===== config.mk =====
export PLATFORM = ihp-sg13g2
export DESIGN_NAME = execute_writeback_stage
export DESIGN_NICKNAME = d
export VERILOG_FILES = /design/src/rtl/execute_writeback_stage.sv
export SDC_FILE = /design/constraint.sdc
export NUM_CORES = 1
export LEC_CHECK = 0
export ABC_AREA = 1
export CORE_MARGIN = 30
export CORE_UTILIZATION = 65
export DETAILED_ROUTE_END_ITERATION = 8
export DONT_BUFFER_PORTS = 1
export GPL_TIMING_DRIVEN = 0
export PLACE_DENSITY = 0.85
export SYNTH_ARGS = -nofsm -noshare
export SYNTH_HDL_FRONTEND = slang
export SYNTH_SLANG_ARGS = --single-unit

===== constraint.sdc =====
create_clock -name iCLOCK -period 1.7 [get_ports iCLOCK]
set_input_delay 0.34 -clock iCLOCK [delete_from_list [all_inputs] [get_ports iCLOCK]]
set_output_delay 0.34 -clock iCLOCK [all_outputs]
set_load 0.1 [all_outputs]

===== src/rtl/execute_writeback_stage.sv =====
// Writeback pipeline register between execute ALUs and the register-file commit port, with a
// held copy of the last committed entry for forwarding. FRCR path built only with EXECUTE_WB_FRCR_EN.
module execute_writeback_stage #(
    parameter int unsigned P_PREV_HOLD = 1
) (
    input  logic        iCLOCK,
    input  logic        inRESET,
    input  logic        iRESET_SYNC,
    input  logic        iEVENT_FLUSH,
    input  logic        iEX_VALID,
    output logic        oEX_LOCK,
    input  logic        iEX_GR_VALID,
    input  logic [31:0] iEX_GR_DATA,
    input  logic [4:0]  iEX_GR_DEST,
    input  logic        iEX_GR_DEST_SYSREG,
    input  logic        iEX_SPR_VALID,
    input  logic [31:0] iEX_SPR_DATA,
    input  logic        iEX_FRCR_VALID,
    input  logic [63:0] iEX_FRCR_DATA,
    output logic        oWB_VALID,
    input  logic        iWB_LOCK,
    output logic        oWB_GR_VALID,
    output logic [31:0] oWB_GR_DATA,
    output logic [4:0]  oWB_GR_DEST,
    output logic        oWB_GR_DEST_SYSREG,
    output logic        oWB_SPR_VALID,
    output logic [31:0] oWB_SPR_DATA,
    output logic        oWB_FRCR_VALID,
    output logic [63:0] oWB_FRCR_DATA,
    output logic        oPREV_WB_GR_VALID,
    output logic [31:0] oPREV_WB_GR_DATA,
    output logic [4:0]  oPREV_WB_GR_DEST,
    output logic        oPREV_WB_GR_DEST_SYSREG,
    output logic        oPREV_WB_SPR_VALID,
    output logic [31:0] oPREV_WB_SPR_DATA,
    output logic        oPREV_WB_FRCR_VALID,
    output logic [63:0] oPREV_WB_FRCR_DATA
);

    typedef enum logic {StEmpty, StFull} state_t;

    localparam logic [2:0] HoldInit = 3'(P_PREV_HOLD);

    state_t      state_q, state_d;
    logic        wb_valid, ex_lock, accept, commit, prev_live;
    logic [2:0]  hold_q;

    logic        wb_gr_valid_q, wb_gr_sysreg_q, wb_spr_valid_q;
    logic [31:0] wb_gr_data_q, wb_spr_data_q;
    logic [4:0]  wb_gr_dest_q;
    logic        prev_gr_valid_q, prev_gr_sysreg_q, prev_spr_valid_q;
    logic [31:0] prev_gr_data_q, prev_spr_data_q;
    logic [4:0]  prev_gr_dest_q;

    always_ff @(posedge iCLOCK or negedge inRESET) begin
        if (!inRESET) begin
            state_q <= StEmpty;
        end else begin
            state_q <= state_d;
        end
    end

    // Flush suppresses both the commit and any new accept in the same cycle.
    always_comb begin
        state_d  = state_q;
        wb_valid = (state_q == StFull);
        ex_lock  = wb_valid & iWB_LOCK;
        accept   = iEX_VALID & ~ex_lock & ~iEVENT_FLUSH;
        commit   = wb_valid & ~iWB_LOCK & ~iEVENT_FLUSH;
        unique case (state_q)
            StEmpty: begin
                if (accept) state_d = StFull;
            end
            StFull: begin
                if (iEVENT_FLUSH) state_d = StEmpty;
                else if (!iWB_LOCK) state_d = accept ? StFull : StEmpty;
            end
            default: state_d = StEmpty;
        endcase
        if (iRESET_SYNC) state_d = StEmpty;
    end

    always_ff @(posedge iCLOCK or negedge inRESET) begin
        if (!inRESET) begin
            wb_gr_valid_q  <= 1'b0;
            wb_gr_data_q   <= '0;
            wb_gr_dest_q   <= '0;
            wb_gr_sysreg_q <= 1'b0;
            wb_spr_valid_q <= 1'b0;
            wb_spr_data_q  <= '0;
        end else if (iRESET_SYNC) begin
            wb_gr_valid_q  <= 1'b0;
            wb_gr_data_q   <= '0;
            wb_gr_dest_q   <= '0;
            wb_gr_sysreg_q <= 1'b0;
            wb_spr_valid_q <= 1'b0;
            wb_spr_data_q  <= '0;
        end else if (accept) begin
            wb_gr_valid_q  <= iEX_GR_VALID;
            wb_gr_data_q   <= iEX_GR_DATA;
            wb_gr_dest_q   <= iEX_GR_DEST;
            wb_gr_sysreg_q <= iEX_GR_DEST_SYSREG;
            wb_spr_valid_q <= iEX_SPR_VALID;
            wb_spr_data_q  <= iEX_SPR_DATA;
        end
    end

    // Committed copy survives flushes; only resets clear it.
    always_ff @(posedge iCLOCK or negedge inRESET) begin
        if (!inRESET) begin
            prev_gr_valid_q  <= 1'b0;
            prev_gr_data_q   <= '0;
            prev_gr_dest_q   <= '0;
            prev_gr_sysreg_q <= 1'b0;
            prev_spr_valid_q <= 1'b0;
            prev_spr_data_q  <= '0;
            hold_q           <= '0;
        end else if (iRESET_SYNC) begin
            prev_gr_valid_q  <= 1'b0;
            prev_gr_data_q   <= '0;
            prev_gr_dest_q   <= '0;
            prev_gr_sysreg_q <= 1'b0;
            prev_spr_valid_q <= 1'b0;
            prev_spr_data_q  <= '0;
            hold_q           <= '0;
        end else if (commit) begin
            prev_gr_valid_q  <= wb_gr_valid_q;
            prev_gr_data_q   <= wb_gr_data_q;
            prev_gr_dest_q   <= wb_gr_dest_q;
            prev_gr_sysreg_q <= wb_gr_sysreg_q;
            prev_spr_valid_q <= wb_spr_valid_q;
            prev_spr_data_q  <= wb_spr_data_q;
            hold_q           <= HoldInit;
        end else if (hold_q != 3'd0) begin
            hold_q <= hold_q - 3'd1;
        end
    end

    assign prev_live = (hold_q != 3'd0);

`ifdef EXECUTE_WB_FRCR_EN
    logic        wb_frcr_valid_q, prev_frcr_valid_q;
    logic [63:0] wb_frcr_data_q, prev_frcr_data_q;

    always_ff @(posedge iCLOCK or negedge inRESET) begin
        if (!inRESET) begin
            wb_frcr_valid_q   <= 1'b0;
            wb_frcr_data_q    <= '0;
            prev_frcr_valid_q <= 1'b0;
            prev_frcr_data_q  <= '0;
        end else if (iRESET_SYNC) begin
            wb_frcr_valid_q   <= 1'b0;
            wb_frcr_data_q    <= '0;
            prev_frcr_valid_q <= 1'b0;
            prev_frcr_data_q  <= '0;
        end else begin
            if (accept) begin
                wb_frcr_valid_q <= iEX_FRCR_VALID;
                wb_frcr_data_q  <= iEX_FRCR_DATA;
            end
            if (commit) begin
                prev_frcr_valid_q <= wb_frcr_valid_q;
                prev_frcr_data_q  <= wb_frcr_data_q;
            end
        end
    end

    assign oWB_FRCR_VALID      = wb_valid & wb_frcr_valid_q;
    assign oWB_FRCR_DATA       = wb_frcr_data_q;
    assign oPREV_WB_FRCR_VALID = prev_frcr_valid_q & prev_live;
    assign oPREV_WB_FRCR_DATA  = prev_frcr_data_q;
`else
    logic unused_frcr;
    assign unused_frcr         = iEX_FRCR_VALID ^ (^iEX_FRCR_DATA);
    assign oWB_FRCR_VALID      = 1'b0;
    assign oWB_FRCR_DATA       = 64'h0;
    assign oPREV_WB_FRCR_VALID = 1'b0;
    assign oPREV_WB_FRCR_DATA  = 64'h0;
`endif

    assign oEX_LOCK                = ex_lock;
    assign oWB_VALID               = wb_valid;
    assign oWB_GR_VALID            = wb_valid & wb_gr_valid_q;
    assign oWB_GR_DATA             = wb_gr_data_q;
    assign oWB_GR_DEST             = wb_gr_dest_q;
    assign oWB_GR_DEST_SYSREG      = wb_gr_sysreg_q;
    assign oWB_SPR_VALID           = wb_valid & wb_spr_valid_q;
    assign oWB_SPR_DATA            = wb_spr_data_q;
    assign oPREV_WB_GR_VALID       = prev_gr_valid_q & prev_live;
    assign oPREV_WB_GR_DATA        = prev_gr_data_q;
    assign oPREV_WB_GR_DEST        = prev_gr_dest_q;
    assign oPREV_WB_GR_DEST_SYSREG = prev_gr_sysreg_q;
    assign oPREV_WB_SPR_VALID      = prev_spr_valid_q & prev_live;
    assign oPREV_WB_SPR_DATA       = prev_spr_data_q;

endmodule


## After elaboration in Yosys (flattened, before gate mapping)

Index checks and enable logic that the tools add are counted.

| storage, ports and cells | value |
|---|---|
| bits in registers | 148 |
| bits of input ports | 143 |
| logic and storage cells | 64 |

| operators by class | value |
|---|---|
| bitwise logic cells | 13 |
| multiplexer cells | 32 |
| reductions and logical operators | 4 |
| $add $sub $neg | 1 |

Operator list:

| operator | count |
|---|---|
| 32-bit 2-to-1 mux | 8 |
| 5-bit 2-to-1 mux | 4 |
| 1-bit 2-to-1 mux | 16 |
| 1-bit AND | 9 |
| 3-bit 2-to-1 mux | 3 |
| 3-bit nonzero test | 2 |
| 1-bit inverter | 4 |
| 2-bit nonzero test | 2 |
| 3-bit by 1-bit subtractor with 3-bit output, second input constant | 1 |
| 1-bit one-hot mux with 2 select lines | 1 |

## Depth between registers and ports, before layout

Gate-level depths: netlist of the first run.

| depth | value |
|---|---|
| depth after elaboration | 9 |
| gate-level depth with buffers | 9 |

## Worst setup path before layout of the first run

OpenSTA, ideal clock, no wires.

| path | value |
|---|---|
| kind | reg-to-output |
| start point | register state_q (netlist: oWB_VALID) |
| end point | output port oEX_LOCK |
| cell stages (with the launch flop) | 5 |
| data required time | 1.360 ns |
| arrival time | 1.172 ns |
| setup slack | 0.188 ns |
| cell sequence | dfrbpq_1 > nand2_2 > buf_8 > buf_1 > inv_1 |

| between the ends | value |
|---|---|
| word-level cells in the longest chain between the ends | 1 |

Ends and longest elaborated chain:

| what | RTL line | text |
|---|---|---|
| from (decl) | 44 | `state_t state_q, state_d;` |
| from (signal assigned) | 57 | `state_q <= StEmpty;` |
| from (signal assigned) | 59 | `state_q <= state_d;` |
| 1-bit AND | 67 | `ex_lock = wb_valid & iWB_LOCK;` |
| to (decl) | 11 | `output logic oEX_LOCK,` |

No other way between the ends.

## Worst setup path in the final report of the first run

| path | value |
|---|---|
| start point | register hold_q[0] |
| end point | output port oPREV_WB_GR_VALID |

| between the ends | value |
|---|---|
| word-level cells in the longest chain between the ends | 2 |

Ends and longest elaborated chain:

| what | RTL line | text |
|---|---|---|
| from (decl) | 46 | `logic [2:0] hold_q;` |
| from (signal assigned) | 133 | `hold_q <= HoldInit;` |
| from (signal assigned) | 135 | `hold_q <= hold_q - 3'd1;` |
| 3-bit nonzero test | 139 | `assign prev_live = (hold_q != 3'd0);` |
| 1-bit AND | 189 | `assign oPREV_WB_GR_VALID = prev_gr_valid_q & prev_live;` |
| to (decl) | 30 | `output logic oPREV_WB_GR_VALID,` |

No other way between the ends.

==> out/results.tsv, run 1 <==
metric	value	unit
status	finished, violations left	
violations	fanout limit, setup timing	
routed_wl	39540	um
r2r-start	oWB_VALID$_DFF_PN0_	
initial_utilization	65.55	%
hold_slack	31.75	ps
nWellTaps	0	
path_clk_slew	30	ps
r2r_setup_slack	120	ps
grt_pass1_wl	55440	um
ctsHtreeMaxLevel	5	
fin_crit_sh	100.6	%
num_rows	38	
cts_hold_buf	0	
via_per_inst	5.848	
syn_avg_cell_area	16.11	um2
drtPass1Iterations	5	
grt_overflow	0	
setup_viol	2	
hp-start	iRESET_SYNC	
min-delay-path-class	in -> reg	
final_cells	1092	
numCtsBuffers	49	
final_cell_mix	buf_1 (209), nand2_1 (182), nand3_1 (154)	
required	1360	ps
antenna_found_initial	0	
clk_latency	370	ps
synthToLayoutAreaGrowth	22.07	%
rsz0062_at_grt	true	
cellPowerDensity	632.1	nW/um2
hold_violations	0	
hpwl	31530	um
grt_pass1_vias	6272	
cts_tree	built	
cts_root_buf	buf_8	
vdd_drop_max	0.01269	V
finalNetCount	1225	
core_area	20620	um2
fmax	584.6	MHz
grt_usage	12.34	%
n_antenna_cell	0	
io_buffers	0	
p_leak	0.3852	uW
yosysTopAreaCell	dfrbpq_1	
placed_cells	1031	
relSlewSlack	64.66	%
place_congestion	0.6473	
synth_ff_type	dfrbpq_1	
ys_warn_count	1	
dp_slack	-251.4	ps
wl_per_cell	36.21	um
crit_path_max_fanout	3	
r2r-end	oWB_SPR_DATA[12]$_DFFE_PN0P_	
synth_area	13510	um2
final_common_cell	buf_1	
fin_skew	6.352	ps
startpoint_type	flop	
drv_fanout	1	
io_pins	419	
r2r_cells	9	
layout_setup_ws	-10.49	ps
synth_top_area_share	53.65	%
synth.area.top_cells	dfrbpq_1 (54%), nand3_1 (10%), nand2_1 (9.8%)	
worst-setup-path-type	reg -> out	
die_h	204.2	um
min_period	1710	ps
grt_start_max_net_pins	149	
synth_cell_types	23	
syn_inst	839	
arrival	1370	ps
cap_violations	0	
setup_tns	-11.50	ps
drc_errors	0	
numClockSinks	148	
worst_slew_pin_slew	886.1	ps
drt_iter0_markers	553	
layout-drive-gt1-share	12.64	%
finalMaxSlewViolations	0	
worstHoldEndpoint	hold_q[0]$_DFFE_PN0P_	
ys_ff_latch	148	
cp-end-kind	primary output	
die_w	204.2	um
ant_nets	0	
cts_buffer_depth	3	
cts_setup_buffers	0	
vias	6386	
min_delay_path_depth	1	
yosysSeqAreaShare	53.65	%
die_area	41690	um2
worst max-delay path: stages (launching register included):
cell and delay (ps):
dfrbpq_1 190, nor2_1 60, inv_1 50, nor2_1 40, nor2b_1 660
report_power, final:
group / switching, uW / total, uW / internal (uW)
logic: 810 / 1020 / 209
clock network: 1240 / 4050 / 2810
registers: 493 / 5360 / 4870
cell usage after synthesis (5+ instances only):
library cell	number
buf_16	5
inv_1	7
dfrbpq_1	148
a21oi_2	30
nand4_1	41
buf_2	21
buf_4	14
nand2_1	182
nand2b_1	31
buf_1	149
nand3_1	154
nor2b_1	33
buf_8	8
state kept, by name, indices dropped and copies added (netlist names), 3 cells and up:
name	count
oPREV_WB_GR_DATA	32
oPREV_WB_SPR_DATA	32
oWB_GR_DATA	32
oWB_SPR_DATA	32
oPREV_WB_GR_DEST	5
oWB_GR_DEST	5
hold_q	3
worst max path at each step:
stage / cells after the start / end / slack, ps / start
after global placement: 4 / oEX_LOCK / 20 / oWB_VALID$_DFF_PN0_
after CTS: 4 / oPREV_WB_GR_VALID / -30 / hold_q[0]$_DFFE_PN0P_
final: 4 / oPREV_WB_GR_VALID / -10 / hold_q[0]$_DFFE_PN0P_
after floorplan: 4 / oEX_LOCK / 190 / oWB_VALID$_DFF_PN0_
after global routing: 4 / oPREV_WB_GR_VALID / -70 / hold_q[0]$_DFFE_PN0P_
after detailed placement: 9 / oWB_SPR_DATA[12]$_DFFE_PN0P_ / -250 / oWB_VALID$_DFF_PN0_
metrics by stage:
step | instance area (um2) | util [%] | power, uW
global placement | 14450 | 70.09 | 6330
CTS | 16490 | 79.98 | 10380
global route | 16500 | 80.02 | 10650
finish | 16500 | 80.02 | 10430
floorplan | 14450 | - | 6230
detailed placement | 14910 | 72.31 | 6370
repair_timing:
item | 4_1_cts | 5_1_grt
resized for setup | 5 | 2
pin swaps | 0 | 0
endpoints found under the hold margin | 0 | 0
setup endpoints to repair | 80 | 4
layer usage:
| metal | vias to the layer above | routed length [um] | track usage [%] |
|---|---|---|---|
| Metal5 | - | 40 | 0 |
| Metal4 | 8 | 2213 | 0.7683 |
| Metal3 | 311 | 18310 | 20.10 |
| Metal2 | 2925 | 18980 | 29.56 |
| Metal1 | 3142 | - | - |
cells by family (layout without fill, tap and decap cells):
| family | after synthesis | count (layout) | synth area share [%] |
|---|---|---|---|
| AOI/OAI and AO/OA | 35 | 35 | 3.558 |
| buffers and inverters | 206 | 330 | 14.41 |
| DFF | 148 | 148 | 53.65 |
| other | 1 | 130 | 0.05371 |
| and+or+nand+nor | 449 | 449 | 28.33 |
layout make-up:
class | count | area, um2
sequential | 148 | 7252
multi-input combinational | 484 | 4309
clock inverter | 12 | 65.32
buffer | 197 | 1891
tie | 130 | 943.5
fill | 783 | 4119
timing repair buffer | 63 | 462.7
clock buffer | 49 | 1504
inverter | 9 | 68.95
Power figures use the tool's default switching activity.
==> run 2: changes to the inputs <==
--- a/config.mk
+++ b/config.mk
@@ -7,11 +7,11 @@
 export LEC_CHECK = 0
 export ABC_AREA = 1
 export CORE_MARGIN = 30
-export CORE_UTILIZATION = 65
+export CORE_UTILIZATION = 62
 export DETAILED_ROUTE_END_ITERATION = 8
 export DONT_BUFFER_PORTS = 1
 export GPL_TIMING_DRIVEN = 0
-export PLACE_DENSITY = 0.85
+export PLACE_DENSITY = 0.8
 export SYNTH_ARGS = -nofsm -noshare
 export SYNTH_HDL_FRONTEND = slang
 export SYNTH_SLANG_ARGS = --single-unit
==> constraint.sdc (replaced) <==
create_clock -name iCLOCK -period 1.91 [get_ports iCLOCK]
set_input_delay 0.382 -clock iCLOCK [delete_from_list [all_inputs] [get_ports iCLOCK]]
set_output_delay 0.382 -clock iCLOCK [all_outputs]
set_load 0.1 [all_outputs]
==> run 2 against run 1 <==
Hold slack better by 34 ps; first-iteration DRC count is 31% lower; critical path depth is 1 higher; final area hardly changed; the flow finishes with violations (fanout limit).
==> out/results.tsv, run 2 (synthesized netlist as in run 1, its figures left out) <==
metric	value	unit
worstHoldEndpoint	hold_q[0]$_DFFE_PN0P_	
status	finished, violations left	
ctsHtreeMaxLevel	5	
vias	6164	
worst-setup-path-type	reg -> out	
violations	fanout limit	
rsz0062_at_grt	false	
grt_start_max_net_pins	149	
numCtsBuffers	49	
clk_latency	370	ps
setup_tns	0	ps
io_buffers	0	
hpwl	31760	um
drc_errors	0	
setup_viol	0	
arrival	1430	ps
drt_iter0_markers	380	
place_congestion	0.6485	
fin_crit_sh	94.64	%
cpMostUsedCell	buf_1	
ant_nets	0	
die_h	207.6	um
via_per_inst	5.645	
wl_per_cell	35.91	um
final_cell_mix	buf_1 (212), nand2_1 (182), nand3_1 (154)	
core_area	21170	um2
relSlewSlack	65.12	%
crit_path_max_fanout	8	
finalMaxSlewViolations	0	
min-delay-path-class	in -> reg	
grt_pass1_wl	54220	um
path_clk_slew	30	ps
fmax	553.2	MHz
multi_input_area	4309	um2
cts_tree	built	
vdd_drop_max	0.006143	V
final_area	16480	um2
cellPowerDensity	561.9	nW/um2
cap_violations	0	
cpPeakStageDelay	360	ps
required	1530	ps
cts_hold_buf	0	
grt_overflow	0	
n_antenna_cell	0	
die_area	43110	um2
regArea	7252	um2
dp_slack	-45.30	ps
die_w	207.6	um
antenna_found_initial	0	
num_rows	38	
final_common_cell	buf_1	
slowest_stage	dfrbpq_2	
path_buf_inv	4	
r2r_setup_slack	180	ps
drtPass1Iterations	5	
path_delay_family	buffers and inverters	
grt_pass1_vias	6115	
worst_slew_pin_slew	874.6	ps
hold_violations	0	
numClockSinks	148	
min_delay_path_depth	1	
drv_fanout	1	
placed_area	14910	um2
initial_utilization	63.84	%
io_pins	419	
fin_skew	10.36	ps
cts_root_buf	buf_8	
grt_usage	11.76	%
p_leak	0.4134	uW
cp-end-kind	primary output	
r2r-end	oWB_GR_DATA[30]$_DFFE_PN0P_	
finalNetCount	1225	
cts_buffer_depth	3	
routed_wl	39210	um
layout_setup_ws	102.4	ps
r2r_cells	9	
crit_chain	nand2_2, buf_8, buf_1, buf_1, inv_2	
hp-start	iRESET_SYNC	
n_fill_cell	869	
layout-drive-gt1-share	12.36	%
synthToLayoutAreaGrowth	21.95	%
r2r-start	oWB_VALID$_DFF_PN0_	
min_period	1808	ps
nWellTaps	0	
startpoint_type	flop	
run 2: changes by cell type in the layout (fill, tap and decap cells not counted):
cell and delta:
inv_8 -1, buf_1 +3, buf_2 -3, inv_2 +1
run 2: area by class of cell:
type | count | share of cell area [%]
Sequential cell | 148 | 44.01
Inverter | 9 | 0.3523
Multi-Input combinational cell | 484 | 26.15
Clock inverter | 12 | 0.3963
Clock buffer | 49 | 9.127
Tie cell | 130 | 5.725
Buffer | 197 | 11.47
Timing Repair Buffer | 63 | 2.774
run 2: power breakdown:
part           switching (uW)  internal (uW)
sequential                438           4330
clock                    1080           2500
combinational             720            186
total                    2240           7020
run 2: worst max path at each step:
stage                              startpoint                            to  slack, ps  cells past startpoint
after floorplan           oWB_VALID$_DFF_PN0_                      oEX_LOCK        360                      4
after global placement    oWB_VALID$_DFF_PN0_                      oEX_LOCK        200                      4
after detailed placement  oWB_VALID$_DFF_PN0_  oWB_SPR_DATA[16]$_DFFE_PN0P_        -50                      9
after CTS                 oWB_VALID$_DFF_PN0_                      oEX_LOCK        100                      5
after global routing      oWB_VALID$_DFF_PN0_                      oEX_LOCK          3                      5
final                     oWB_VALID$_DFF_PN0_                      oEX_LOCK        100                      5
run 2: through the flow:
step | cells | utilization [%] | total power, uW | hold WS (ps)
4_1_cts | 1092 | 77.86 | 9230 | 49.41
5_1_grt | 1092 | 77.86 | 9461 | 30.25
3_5_place_dp | 1031 | 70.43 | 5670 | 295.8
2_1_floorplan | 968 | - | 5545 | 269.5
6_report | 1092 | 77.86 | 9260 | 65.58
3_3_place_gp | 968 | 68.27 | 5635 | 289.5
run 2: what timing repair did:
item                       in CTS  in global routing
resized for setup               2                  0
setup endpoints to repair      34                  0
setup buffers                   0                  0
run 2: layer usage:
layer / vias up / routed length, um / GRT usage, %
Metal5: - / 2 / 0
Metal4: 2 / 1139 / 0.2261
Metal1: 3138 / - / -
Metal2: 2840 / 19490 / 28.41
Metal3: 184 / 18580 / 19.37
==> run 3: changes to the inputs <==
--- a/config.mk
+++ b/config.mk
@@ -5,13 +5,13 @@
 export SDC_FILE = /design/constraint.sdc
 export NUM_CORES = 1
 export LEC_CHECK = 0
-export ABC_AREA = 1
 export CORE_MARGIN = 30
 export CORE_UTILIZATION = 62
 export DETAILED_ROUTE_END_ITERATION = 8
 export DONT_BUFFER_PORTS = 1
 export GPL_TIMING_DRIVEN = 0
 export PLACE_DENSITY = 0.8
+export SLEW_MARGIN = 40
 export SYNTH_ARGS = -nofsm -noshare
 export SYNTH_HDL_FRONTEND = slang
 export SYNTH_SLANG_ARGS = --single-unit
==> run 3 against run 2 <==
The flow still finishes with violations (fanout limit); final cell count decreased by 15%; register-to-register slack got worse by 20 ps; clock skew decreased by 5.8 ps; final area about the same; routed wire length decreased by 9.0%; non-clock buffer count decreased by 50; critical endpoint is now oWB_GR_DATA[4]$_DFFE_PN0P_.
==> out/results.tsv, run 3 <==
metric	value	unit
status	finished, violations left	
violations	fanout limit	
yosysTopAreaCell	dfrbpq_1	
clk_latency	370	ps
fin_skew	4.563	ps
dr_wl_metal3	16020	um
r2r_setup_slack	160	ps
n_fill_cell	864	
route.layer.metal2.wl	19270	um
crit_path_max_fanout	8	
final_cells	931	
vdd_drop_max	0.007192	V
routed_wl	35700	um
cts_root_buf	buf_8	
p_total	9117	uW
clockPowerShare	39.5	%
cellPowerDensity	553.1	nW/um2
final_cell_mix	nor2b_1 (218), buf_1 (170), dfrbpq_1 (147)	
synthToLayoutAreaGrowth	20.45	%
cp-end-kind	flop	
wl_per_cell	38.34	um
n_antenna_cell	0	
drc_errors	0	
layout-drive-gt1-share	10.10	%
synth_top_area_share	52.98	%
cts_setup_buffers	0	
synth.area.top_cells	dfrbpq_1 (53%), mux2_1 (19%), nor2b_1 (14%)	
fin_crit_sh	91.65	%
yosysSeqAreaShare	52.98	%
combPwrFrac	9.9	%
io_pins	419	
ant_nets	0	
required	2160	ps
placed_cells	870	
grt_overflow	0	
drt_iter0_markers	236	
syn_avg_cell_area	19.49	um2
place_congestion	0.6409	
hp-start	iEVENT_FLUSH	
switching_share	22.82	%
arrival	2000	ps
nWellTaps	0	
die_w	208.6	um
cts_tree	built	
rsz0062_at_grt	false	
pwr-share-seq	50.6	%
core_area	21870	um2
min_delay_path_depth	1	
startpoint_type	flop	
grt_pass1_vias	5381	
synth_area	13680	um2
p_leak	0.4719	uW
die_area	43500	um2
vias	4972	
min-delay-path-class	in -> reg	
via_per_inst	5.340	
finalNetCount	1064	
worst-setup-path-type	reg -> reg	
cts_buffer_depth	3	
r2r_cells	7	
hpwl	29230	um
setup_tns	0	ps
ys_top_cells_by_count	nor2b_1 (218), dfrbpq_1 (148), mux2_1 (144), buf_1 (132), buf_2 (24)	
r2r-end	oWB_GR_DATA[4]$_DFFE_PN0P_	
worstHoldEndpoint	oWB_VALID$_DFF_PN0_	
power.internal	7036	uW
cap_violations	0	
r2r-start	oWB_VALID$_DFF_PN0_	
drv_fanout	1	
num_rows	39	
ctsHtreeMaxLevel	5	
worst_slew_pin_slew	940.6	ps
fmax	571.3	MHz
numCtsBuffers	49	
ys_warn_count	1	
hold_violations	0	
wl_metal4	358	um
finalMaxSlewViolations	0	
relSlewSlack	62.49	%
grt_usage	10.74	%
synth_cell_types	20	
ys_ff_latch	148	
initial_utilization	62.58	%
numClockSinks	148	
final_common_cell	nor2b_1	
drtPass1Iterations	4	
die_h	208.6	um
io_buffers	0	
setup_viol	0	
synthMostInstantiatedCell	nor2b_1	
path_clk_slew	20	ps
syn_inst	702	
antenna_found_initial	0	
min_period	1750	ps
synth_ff_type	dfrbpq_1	
grt_pass1_wl	49150	um
grt_start_max_net_pins	149	
p_switching	2081	uW
-- run 3: cell count changes in the layout (fill, tap and decap cells not counted), sizes merged, moves of 32 or more --
cell	change
a21oi	-32
buf	-50
mux2	+144
nand2	-183
nand3	-154
nand4	-41
nor2b	+185
-- run 3: logic make-up after synthesis --
family	synth area share, %
AND/OR/NAND/NOR	15.46
other	0.05304
multiplexers	19.09
flip-flops	52.98
AO/OA/AOI/OAI	0.1989
buffers and inverters	12.21
-- run 3: worst max path at each step --
stage / startpoint / endpoint
finish: oWB_VALID$_DFF_PN0_ / oWB_GR_DATA[4]$_DFFE_PN0P_
global route: oWB_VALID$_DFF_PN0_ / oWB_GR_DATA[1]$_DFFE_PN0P_
CTS: oWB_VALID$_DFF_PN0_ / oWB_GR_DATA[11]$_DFFE_PN0P_
detailed placement: oWB_VALID$_DFF_PN0_ / oWB_GR_DEST[3]$_DFFE_PN0P_
global placement: oWB_VALID$_DFF_PN0_ / oWB_GR_DATA[18]$_DFFE_PN0P_
floorplan: oWB_VALID$_DFF_PN0_ / oWB_SPR_DATA[14]$_DFFE_PN0P_
-- run 3: routing by layer --
layer	GRT usage (%)	vias up	share of wire, %
Metal1	-	2591	-
Metal2	26.40	2307	54
Metal3	17.43	70	45
Metal4	0.07205	4	1.0
Metal5	0	-	0.13
-- run 3: cell type report --
type / instances / area, um2 / area share [%]
tie cells: 130 / 943.5 / 5.724
clock inverters: 12 / 65.32 / 0.3963
clock buffers: 49 / 1504 / 9.126
flip-flops and latches: 148 / 7252 / 44.00
inverters: 3 / 16.33 / 0.09908
repair buffers: 39 / 290.3 / 1.761
multi-input cells: 379 / 4756 / 28.85
plain buffers: 171 / 1655 / 10.04
-- run 3: through the flow --
step	worst slack [ps]	hold slack (ps)	cell area (um2)	utilization, %
floorplan	522.5	278.3	14620	-
global placement	400.9	290.2	14620	66.87
detailed placement	-408.2	316.5	14900	68.16
CTS	33.80	58.57	16480	75.35
global route	90.53	42.33	16480	75.38
finish	159.6	71.70	16480	75.38
-- run 3: repair_timing --
| action | CTS | global route |
|---|---|---|
| pin swaps | 0 | 0 |
| gates resized for setup | 2 | 1 |
| hold buffers | 0 | 0 |
| endpoints found under the setup margin | 71 | 56 |
-- run 3: power groups by stage --
stage	Combinational, uW	Sequential, uW	Clock, uW
2_1_floorplan	806	4620	0
3_3_place_gp	843	4640	0
3_5_place_dp	873	4640	0
4_1_cts	871	4610	3610
5_1_grt	946	4620	3780
6_report	904	4610	3600
-- run 3: critical path: stages, from the launching register on --
cell      delay [ps]
dfrbpq_2         320
and2_2           290
nor3_2           140
buf_8            110
buf_4            190
buf_16           120
buf_1            220
mux2_1           220
